<file path="src/rtl/apb_cmd_master.sv">
// APB requester: turns one valid/ready command into one SETUP+ACCESS transfer
// and returns read data or a PREADY-timeout error on a valid/ready response.
module apb_cmd_master #(
   parameter int ADDR_W  = 32,
   parameter int DATA_W  = 32,
   parameter int TIMEOUT = 16
) (
   input  logic              PCLK,
   input  logic              PRESET,
   input  logic              cmd_valid,
   output logic              cmd_ready,
   input  logic              cmd_write,
   input  logic [ADDR_W-1:0] cmd_addr,
   input  logic [DATA_W-1:0] cmd_wdata,
   output logic              rsp_valid,
   input  logic              rsp_ready,
   output logic [DATA_W-1:0] rsp_rdata,
   output logic              rsp_err,
   output logic [ADDR_W-1:0] PADDR,
   output logic              PSEL,
   output logic              PENABLE,
   output logic              PWRITE,
   output logic [DATA_W-1:0] PWDATA,
   input  logic [DATA_W-1:0] PRDATA,
   input  logic              PREADY
);

   localparam int CW = $clog2(TIMEOUT) + 1;
   localparam logic [CW-1:0] LIM =
      (TIMEOUT == 0) ? '0 : CW'(TIMEOUT - 1);

   typedef enum logic [1:0] {
      IDLE,
      SETUP,
      ACCESS,
      RESP
   } state_t;

   state_t        state;
   state_t        state_nxt;
   logic [CW-1:0] cnt;
   logic          accept;
   logic          tmo;

   assign cmd_ready = (state == IDLE);
   assign PSEL      = (state == SETUP) || (state == ACCESS);
   assign PENABLE   = (state == ACCESS);
   assign rsp_valid = (state == RESP);
   assign accept    = cmd_valid & cmd_ready;

   // TIMEOUT=0 disables the abort path entirely
   always_comb begin
      tmo = 1'b0;
      if (TIMEOUT != 0)
         tmo = !PREADY && (cnt == LIM);
   end

   always_ff @(posedge PCLK or posedge PRESET) begin
      if (PRESET)
         state <= IDLE;
      else
         state <= state_nxt;
   end

   always_comb begin
      state_nxt = state;
      unique case (state)
         IDLE:   if (accept) state_nxt = SETUP;
         SETUP:  state_nxt = ACCESS;
         ACCESS: if (PREADY || tmo) state_nxt = RESP;
         RESP:   if (rsp_ready) state_nxt = IDLE;
         default: state_nxt = IDLE;
      endcase
   end

   always_ff @(posedge PCLK or posedge PRESET) begin
      if (PRESET) begin
         PADDR     <= '0;
         PWRITE    <= 1'b0;
         PWDATA    <= '0;
         rsp_rdata <= '0;
         rsp_err   <= 1'b0;
         cnt       <= '0;
      end else begin
         if (accept) begin
            PADDR  <= cmd_addr;
            PWRITE <= cmd_write;
            PWDATA <= cmd_wdata;
            cnt    <= '0;
         end
         // PREADY takes priority over a coincident timeout
         if (state == ACCESS) begin
            if (PREADY) begin
               rsp_rdata <= PWRITE ? '0 : PRDATA;
               rsp_err   <= 1'b0;
            end else if (tmo) begin
               rsp_rdata <= '0;
               rsp_err   <= 1'b1;
            end else if (cnt != '1) begin
               cnt <= cnt + CW'(1);
            end
         end
      end
   end

endmodule

</file>
<file path="config.mk">
export PLATFORM = ihp-sg13g2
export DESIGN_NAME = apb_cmd_master
export DESIGN_NICKNAME = d
export VERILOG_FILES = /design/src/rtl/apb_cmd_master.sv
export SDC_FILE = /design/constraint.sdc
export NUM_CORES = 1
export LEC_CHECK = 0
export BUFFER_PORTS_ARGS = -buffer_cell sg13g2_buf_2
export CAP_MARGIN = 10
export CELL_PAD_IN_SITES_DETAIL_PLACEMENT = 0
export CELL_PAD_IN_SITES_GLOBAL_PLACEMENT = 1
export CORE_ASPECT_RATIO = 0.75
export CORE_UTILIZATION = 32
export CTS_BUF_LIST = sg13g2_buf_8
export DETAILED_ROUTE_END_ITERATION = 8
export PLACE_DENSITY = 0.76
export SLEW_MARGIN = 20
export SYNTH_ARGS = -nofsm -noshare
export SYNTH_HDL_FRONTEND = slang
export SYNTH_SLANG_ARGS = --single-unit
</file>
<file path="constraint.sdc">
create_clock -name PCLK -period 3.6 [get_ports PCLK]
set_input_delay 0.18 -clock PCLK [delete_from_list [all_inputs] [get_ports PCLK]]
set_output_delay 0.18 -clock PCLK [all_outputs]
set_load 0.02 [all_outputs]
</file>
# ---- Yosys cells after proc, flatten, opt, wreduce, memory -nomap -nowiden
# Index checks and enable logic that the tools add are counted.
dict set report totals {
  regBits 105
  inputBits 102
  out_inout_bits 102
  word_cells 39
}
dict set report op_classes {
  n_addsub 1
  eq_ne 8
  n_mux 14
  bitwise_logic 1
  reduce_logical 8
}
# op count
set op_table {}
lappend op_table {{32-bit 2-to-1 mux} 3}
lappend op_table {{5-bit 2-to-1 mux} 5}
lappend op_table {{2-bit case mux with 4 select lines} 1}
lappend op_table {{2-bit 2-to-1 mux} 3}
lappend op_table {{2-bit by 1-bit != test with 1-bit output (second input constant)} 3}
lappend op_table {{5-bit by 1-bit adder with 5-bit output (second input constant)} 1}
lappend op_table {{5-bit by 4-bit equality test with 1-bit output (second input constant)} 1}
lappend op_table {{5-bit != test (second input constant)} 1}
lappend op_table {{2-bit equality test (second input constant)} 2}
lappend op_table {{3-bit AND reduction} 1}
lappend op_table {{2-bit by 1-bit equality test with 1-bit output (second input constant)} 1}
lappend op_table {{2-bit zero test} 1}
lappend op_table {{1-bit logical OR} 2}
lappend op_table {{1-bit 2-to-1 mux} 2}
lappend op_table {{2-bit AND reduction} 1}
lappend op_table {{2-bit nonzero test} 1}
lappend op_table {{1-bit AND} 1}
lappend op_table {{1-bit logical AND} 1}
lappend op_table {{1-bit zero test} 1}

# ---- Logic depth before layout (Yosys ltp)
# Gate-level depths: netlist of the first run.
dict set report logic_depth {
  depth_word 7
  mapped_depth 6
  depth_no_buf 4
}

# ---- Worst setup path after synthesis of the first run
# Ideal clock, no wire load.
dict set report synth_path {
  path_kind {register to register}
  start {register state[1]}
  end {register PADDR[0]}
  setup_time_ns 0.119
  arrival_ns 0.832
  required_time_ns 3.481
  setup_slack_ns 2.649
  stages_incl_launch_ff 6
  path_buffers 2
  synth_period_minus_slack_ns 0.951
  cell_sequence {dfrbpq_1 nor2_2 nand2_2 buf_4 buf_4 mux2_1}
}
dict set report synth_via {
  elab_chain_cells 2
}
# item line_no
set synth_lines {}
lappend synth_lines {{start, declared} 39} ;# state_t state;
lappend synth_lines {{start signal, assigned} 62} ;# state <= state_nxt;
lappend synth_lines {{2-bit zero test} 45} ;# assign cmd_ready = (state == IDLE);
lappend synth_lines {{net cmd_ready} 11} ;# output logic cmd_ready,
lappend synth_lines {{1-bit AND} 49} ;# assign accept = cmd_valid & cmd_ready;
lappend synth_lines {{end signal, assigned} 86} ;# PADDR <= cmd_addr;
lappend synth_lines {{end, declared} 19} ;# output logic [ADDR_W-1:0] PADDR,
# The timed path passes the listed nets, and every way through them passes these cells.
# A chain may end at the register's enable or synchronous reset.

# ---- Worst setup path after layout of the first run
dict set report layout_path {
  start {register state[1]}
  end {register rsp_rdata[24]}
}
dict set report layout_via {
  elab_chain_cells 2
}
# item line_no
set layout_lines {}
lappend layout_lines {{2-bit equality test} 92} ;# if (state == ACCESS) begin
lappend layout_lines {{2-bit AND reduction (no source line)} --}
lappend layout_lines {{end signal, assigned} 94} ;# rsp_rdata <= PWRITE ? '0 : PRDATA;
lappend layout_lines {{end, declared} 17} ;# output logic [DATA_W-1:0] rsp_rdata,
# Every way passes these cells.

==> run summary, run 1 <==
fraction of final layout cells sized beyond drive strength 1 - 38.3%
Yosys top cell area share - 65.3%
Via density - 5.75
WL Metal3 - 8420 um
IO buf count - 203
non-filler instance count after layout - 585
post-CTS setup buffers - 0
Worst Max-Slew Pin Slew - 0.315 ns
max cap viols - 0
Worst path most repeated cell - buf_1
GPL Wtd Cong - 0.567
Register Area - 5140 um^2
Crit Path Class - reg2reg
CP max-delay cell - nor3_2
status - finished, violations left
Worst setup SP type - flop
most common cell after layout, fill and taps aside - buf_2
clock tree buffer depth - 2
Slew Limit Fails - 0
Initial Utilization - 33.0%
Crit path required time - 3.70 ns
cells after synthesis - 334
Overflow after GRT - 0
failing checks - max-fanout violations
Leak - 920 nW
setup slack after layout - 1.99 ns
Multi-input gate area - 2410 um^2
WP data arrival - 1.71 ns
Critical Path, Cell by Cell - nand2b_1, nor3_2, buf_1, buf_1, buf_1, o21ai_1
Post-CTS Hold Buffers - 0
Worst-path clk slew - 0.03 ns
placed cell count - 561
drt wl/cell - 30.7 um
DR vias - 3366
Yosys warnings - 1
first-pass GRT wire length - 27200 um
Area Overhead vs Synth - 30.0%
max-fanout violation count - 1
number of global-route vias before repair - 3844
DRT iter0 DRCs - 141
row cnt - 35
Hold Path Class - in2reg
wl on Metal2 - 9390 um
Hold Vio Cnt, Final - 0
PwrDens - 442 nW/um^2
Synth Flop Type - dfrbpq_1
Sink Count - 105
width of the die - 216 um
Tapcell Cnt - 0
remaining antenna violation count - 0
Post-Route WL - 17900 um
I/O pin count - 204
CP peak stage delay - 0.27 ns
Final Skew - 0.00265 ns
Inserted Clock Buffers - 17
DP Area - 9800 um^2
die footprint - 36900 um^2
synthesized area per cell - 23.6 um^2
Critical path buffers and inverters - 3
post_cts resized - 0
CTS Root Cell - buf_8
synthesized cell area - 7880 um^2
fmax - 623 MHz
GRT Total Usage - 6.48%
hpwl dp - 14900 um
Crit. End Element - flop
htree depth - 4
unrepaired setup endpoints after global routing - no
post-synthesis sequential area ratio - 65.3%
nets@finish - 682
fin crit period - 1.61 ns
number of diodes - 0
Worst IR Drop VDD - 0.00418 V
slew margin rel. - 87.4%
most area-hungry cell type in the Yosys netlist - dfrbpq_1
most frequent cells in the layout - buf_2, dfrbpq_1, mux2_1, buf_1, o21ai_1
number of fill cells in the layout - 1425
part of the cycle the worst path needs - 44.6%
fin area - 10200 um^2
crit-path leading delay family - buffers and inverters
largest net degree at the start of global routing - 17
Post-Syn Nets - 436
initial antenna violation count - 0
Cell variety after synth - 27
Pre-antenna DRT Iters - 4
die height - 171 um
CORE AREA - 23900 um^2
Setup TNS Final - 0 ns
TritonCTS clock tree - built
DR WL Metal4 - 132 um
DP Worst Slack - 2.02 ns
Residual DRC - 0
crit path max fanout - 8
Yosys reg bits - 105
largest cells by area after synthesis - dfrbpq_1, mux2_1, nand4_1
# setup viols final - 0
Clock Latency Late Sink - 0.23 ns
## synthesized netlist by cell type (2+ instances only)
library cell and n:
nand2_1 34, and2_1 2, inv_1 8, mux2_1 66
buf_2 7, a21o_1 3, nand3b_1 2, nand2b_1 2
nor4_1 3, a21oi_1 4, buf_4 4, buf_8 3
buf_1 11, dfrbpq_1 105, o21ai_1 35, nand4_1 33
nand3_1 2
## routing by layer
layer	vias to the layer above	GRT usage (%)	share of wire, %
Metal1	1767	-	-
Metal2	1574	15.3	52
Metal3	25	11.1	47
Metal4	0	0	0.74
Metal5	-	0	0
## registers in the layout (all words and copies together) (netlist names)
signal / cells
cnt: 5
rsp_err: 1
PWDATA: 32
PWRITE: 1
state: 2
rsp_rdata: 32
PADDR: 32
## power breakdown
part / switching [mW] / internal, mW
combinational: 0.744 / 0.625
clock: 0.279 / 0.350
sequential: 0.195 / 2.33
## path summary, 6_finish.rpt
path,start,endpoint,slack [ns],cells past startpoint
worst max-delay path,state[1],rsp_rdata[24],1.99,6
worst min register to register,cnt[4],cnt[4],0.27,1
worst max register to register,state[1],rsp_rdata[24],1.99,6
worst min-delay path,rsp_ready,state[1],0.12,2
min in group asynchronous,PRESET,PADDR[21],0.24,2
max in group asynchronous,PRESET,rsp_rdata[18],2.35,6
## metrics by stage
stage,power (mW),hold slack [ns],utilization (%)
after global placement,3.91,0.267,41.1
after floorplan,3.32,0.252,-
after global routing,4.75,0.0964,42.9
after CTS,4.57,0.103,42.9
after detailed placement,3.94,0.271,41.1
final,4.52,0.117,42.9
## layout make-up
type                            count  area share [%]
Inverter                            9           0.496
Multi-Input combinational cell    195            23.5
Clock buffer                       17            3.91
Sequential cell                   105            50.2
Timing Repair Buffer              252            21.5
Clock inverter                      7           0.372
## logic make-up after synthesis
logic type      synth area share, %
flops                          65.3
mux                            15.2
xor+xnor                      0.184
buf+inv                        4.10
compound gates                 5.11
simple gates                   10.1
(Power assumes the default switching activity.)
==> inputs of run 2 (changes only) <==
--- a/config.mk
+++ b/config.mk
@@ -13,7 +13,7 @@
 export CORE_UTILIZATION = 32
 export CTS_BUF_LIST = sg13g2_buf_8
 export DETAILED_ROUTE_END_ITERATION = 8
-export PLACE_DENSITY = 0.76
+export PLACE_DENSITY = 0.79
 export SLEW_MARGIN = 20
 export SYNTH_ARGS = -nofsm -noshare
 export SYNTH_HDL_FRONTEND = slang
==> constraint.sdc (replaced) <==
create_clock -name PCLK -period 1.4 [get_ports PCLK]
set_input_delay 0.07 -clock PCLK [delete_from_list [all_inputs] [get_ports PCLK]]
set_output_delay 0.07 -clock PCLK [all_outputs]
set_load 0.02 [all_outputs]
==> run summary, run 2 (same netlist as run 1, synthesis figures left out) <==
initial antenna violation count - 0
Clock Latency Late Sink - 0.23 ns
Crit Path Class - reg2out
Initial Utilization - 33.0%
number of global-route vias before repair - 3875
Leak - 904 nW
DRT iter0 DRCs - 133
Worst R2R End - rsp_rdata[28]
crit path max fanout - 8
post-CTS setup buffers - 0
die height - 171 um
slew margin rel. - 89.3%
nets@finish - 710
Slew Limit Fails - 0
NetSw - 3.16 mW
part of the cycle the worst path needs - 89.8%
Pre-antenna DRT Iters - 4
Final Skew - 0.00275 ns
row cnt - 35
Sink Count - 105
number of diodes - 0
WHS - 0.0221 ns
die footprint - 36900 um^2
htree depth - 4
Crit. End Element - output pin
max cap viols - 0
Final Util - 44.3%
# setup viols final - 0
first-pass GRT wire length - 27600 um
GPL Wtd Cong - 0.566
fin crit period - 1.26 ns
IO buf count - 203
max-fanout violation count - 1
Reg2Reg Launch Point - state[1]
most frequent cells in the layout - buf_2, dfrbpq_1, mux2_1, buf_1, o21ai_1
Worst Max-Slew Pin Slew - 0.268 ns
DP Worst Slack - 0.227 ns
drt wl/cell - 29.9 um
non-filler instance count after layout - 613
reg2reg setup slack - 0.22 ns
WHS Endpoint - rsp_rdata[0]
WP data arrival - 1.19 ns
P_int - 8.57 mW
CTS Root Cell - buf_8
setup slack after layout - 0.143 ns
Residual DRC - 0
unrepaired setup endpoints after global routing - no
fraction of final layout cells sized beyond drive strength 1 - 38.5%
Worst IR Drop VDD - 0.00889 V
Hold Path Class - in2reg
HP Start - PRDATA[0]
Top Registers - PADDR: 32 flops, PWDATA: 32 flops, rsp_rdata: 32 flops
CORE AREA - 23900 um^2
failing checks - max-fanout violations
Inserted Clock Buffers - 17
sw frac - 27.0%
fmax - 796 MHz
largest net degree at the start of global routing - 17
Setup TNS Final - 0 ns
Post-Route WL - 18400 um
Via density - 5.60
Overflow after GRT - 0
Clk pwr share - 13.6%
Hold Vio Cnt, Final - 0
remaining antenna violation count - 0
Tapcell Cnt - 0
Worst-path clk slew - 0.03 ns
clock tree buffer depth - 2
Worst setup SP type - flop
Area Overhead vs Synth - 34.2%
hpwl dp - 15200 um
most common cell after layout, fill and taps aside - buf_2
hold path cells - 3
FF-to-FF path depth - 4
GRT Total Usage - 6.59%
TritonCTS clock tree - built
width of the die - 216 um
combinational share of power - 31.0%
PwrDens - 1110 nW/um^2
status - finished, violations left
I/O pin count - 204
register share of total power - 55.4%
Crit path required time - 1.33 ns
placed cell count - 579
DR vias - 3431
==> run 2: worst max-delay path by stage <==
stage	startpoint	endpoint	slack, ns	depth (start not counted)
after floorplan	PRESET	PADDR[0]	0.20	1
after global placement	state[1]	rsp_rdata[20]	0.29	6
after detailed placement	state[1]	rsp_rdata[17]	0.23	4
after CTS	state[1]	PENABLE	0.14	5
after global routing	state[1]	PENABLE	0.03	5
final	state[1]	PENABLE	0.14	5
==> run 2: critical path, stage by stage (launching register included) <==
cell and delay [ns]:
dfrbpq_1 0.26, nand2b_1 0.24, inv_2 0.07, buf_1 0.12, buf_2 0.15, buf_2 0.13
==> run 2: layer usage <==
layer	global-route usage [%]	part of all wire (%)	routed length [um]
Metal3	11.8	49	8940
Metal5	0	0.17	31
Metal2	14.9	51	9310
Metal4	0	0.38	70
==> run 2: timing repair <==
item	4_1_cts	5_1_grt
gates resized for setup	0	0
hold buffers	3	7
hold endpoints to repair	3	7
==> run 2: through the flow <==
stage / power (mW) / instance area [um^2]
floorplan: 8.53 / 7880
global placement: 10.2 / 9970
detailed placement: 10.2 / 9970
CTS: 11.9 / 10500
global route: 12.3 / 10600
finish: 11.7 / 10600
==> run 2: area by class of cell <==
cell class	count	area, um^2
Multi-Input combinational cell	195	2410
Inverter	9	52.6
Fill cell	1419	13300
Clock buffer	17	401
Sequential cell	105	5140
Timing Repair Buffer	280	2520
Clock inverter	7	38.1
==> run 2: power by group through the flow <==
| stage | clock [mW] | sequential, mW | combinational (mW) |
|---|---|---|---|
| 2_1_floorplan | 0 | 7.17 | 1.36 |
| 3_3_place_gp | 0 | 6.51 | 3.64 |
| 3_5_place_dp | 0 | 6.53 | 3.69 |
| 4_1_cts | 1.65 | 6.52 | 3.69 |
| 5_1_grt | 1.76 | 6.62 | 3.94 |
| 6_report | 1.60 | 6.50 | 3.64 |
==> inputs of run 3 (changes only) <==
--- a/config.mk
+++ b/config.mk
@@ -13,6 +13,7 @@
 export CORE_UTILIZATION = 32
 export CTS_BUF_LIST = sg13g2_buf_8
 export DETAILED_ROUTE_END_ITERATION = 8
+export MAX_ROUTING_LAYER = Metal4
 export PLACE_DENSITY = 0.79
 export SLEW_MARGIN = 20
 export SYNTH_ARGS = -nofsm -noshare
==> run summary, run 3 (same netlist as run 1, synthesis figures left out) <==
status - finished, violations left
failing checks - max-fanout violations
Worst-path clk slew - 0.03 ns
max cap viols - 0
Residual DRC - 0
Pre-antenna DRT Iters - 4
fmax - 796 MHz
GRT Total Usage - 9.19%
Top Registers - PADDR: 32 flops, PWDATA: 32 flops, rsp_rdata: 32 flops
Clock Latency Late Sink - 0.23 ns
remaining antenna violation count - 0
setup slack after layout - 0.143 ns
CTS Root Cell - buf_8
nets@finish - 709
Worst path most repeated cell - buf_2
Initial Utilization - 33.0%
post_cts resized - 0
Hold Path Class - in2reg
hpwl dp - 15200 um
WHS - 0.0224 ns
fraction of final layout cells sized beyond drive strength 1 - 38.6%
Critical Path, Cell by Cell - nand2b_1, inv_2, buf_1, buf_2, buf_2
CP startpoint - state[1]
max-fanout violation count - 1
most common cell after layout, fill and taps aside - buf_2
CP max-delay cell - dfrbpq_1
most frequent cells in the layout - buf_2, dfrbpq_1, mux2_1, buf_1, o21ai_1
Overflow after GRT - 0
drt wl/cell - 30.1 um
Area Overhead vs Synth - 33.9%
Tapcell Cnt - 0
Sink Count - 105
Worst setup SP type - flop
largest net degree at the start of global routing - 17
Crit. End Element - output pin
number of global-route vias before repair - 3878
unrepaired setup endpoints after global routing - no
width of the die - 216 um
row cnt - 35
Reg2Reg Launch Point - state[1]
number of diodes - 0
clock tree buffer depth - 2
Setup TNS Final - 0 ns
DR vias - 3417
I/O pin count - 204
Crit path required time - 1.33 ns
Pwr Total - 11.7 mW
initial antenna violation count - 0
DRT iter0 DRCs - 128
slew margin rel. - 89.3%
Leak - 904 nW
crit path max fanout - 8
first-pass GRT wire length - 27600 um
PwrDens - 1110 nW/um^2
part of the cycle the worst path needs - 89.8%
die height - 171 um
HP Start - PRDATA[0]
post-CTS setup buffers - 0
# setup viols final - 0
CORE AREA - 23900 um^2
Worst Max-Slew Pin Slew - 0.269 ns
fin crit period - 1.26 ns
Post-Route WL - 18400 um
WP data arrival - 1.19 ns
Final Skew - 0.00341 ns
Via density - 5.58
CP peak stage delay - 0.26 ns
Post-CTS Hold Buffers - 3
DP Worst Slack - 0.227 ns
Slew Limit Fails - 0
TritonCTS clock tree - built
htree depth - 4
Inserted Clock Buffers - 17
Hold Vio Cnt, Final - 0
Crit Path Class - reg2out
Worst IR Drop VDD - 0.00889 V
GPL Wtd Cong - 0.709
IO buf count - 203
die footprint - 36900 um^2
## run 3: cell count changes in the layout (fill, tap and decap cells not counted), sizes merged
| cell | before | now |
|---|---|---|
| dlygate4sd3 | 10 | 9 |
## run 3: report_power, final
part	internal, mW	total [mW]	switching (mW)
registers	5.99	6.50	0.508
logic	1.68	3.64	1.96
clock network	0.900	1.61	0.705
## run 3: path summary, 6_finish.rpt
kind / endpoint / slack [ns] / cells after the start
worst max-delay path: PENABLE / 0.14 / 5
max in group asynchronous: PWDATA[16] / 0.81 / 5
worst min register to register: cnt[4] / 0.29 / 1
min in group asynchronous: PWRITE / 0.10 / 2
worst min-delay path: rsp_rdata[0] / 0.02 / 3
worst max register to register: rsp_rdata[28] / 0.22 / 4
## run 3: routing by layer
metal | share of wire [%] | vias up | wire length [um] | global-route usage [%]
Metal4 | 0.42 | 0 | 78 | 0
Metal2 | 51 | 1564 | 9410 | 14.9
Metal3 | 48 | 30 | 8930 | 11.7
Metal1 | - | 1823 | - | -
Metal5 | 0 | - | 0 | -
## run 3: layout make-up
type / count / area [um^2]
Multi-Input combinational cell: 195 / 2410
Inverter: 9 / 52.6
Sequential cell: 105 / 5140
Timing Repair Buffer: 279 / 2510
Fill cell: 1419 / 13300
Clock buffer: 17 / 401
Clock inverter: 7 / 38.1
## run 3: critical path, delay by kind of cell, from the launching register on
family	cells	cell delay (ns)
flip-flops	1	0.26
AND/OR/NAND/NOR	1	0.24
buffers and inverters	4	0.47
## run 3: per-stage QoR
step                area (um^2)  util, %  cells
floorplan                  7880        -    334
global placement           9970     41.7    579
detailed placement         9970     41.7    579
CTS                       10500     43.8    606
global route              10600     44.2    612
finish                    10600     44.2    612
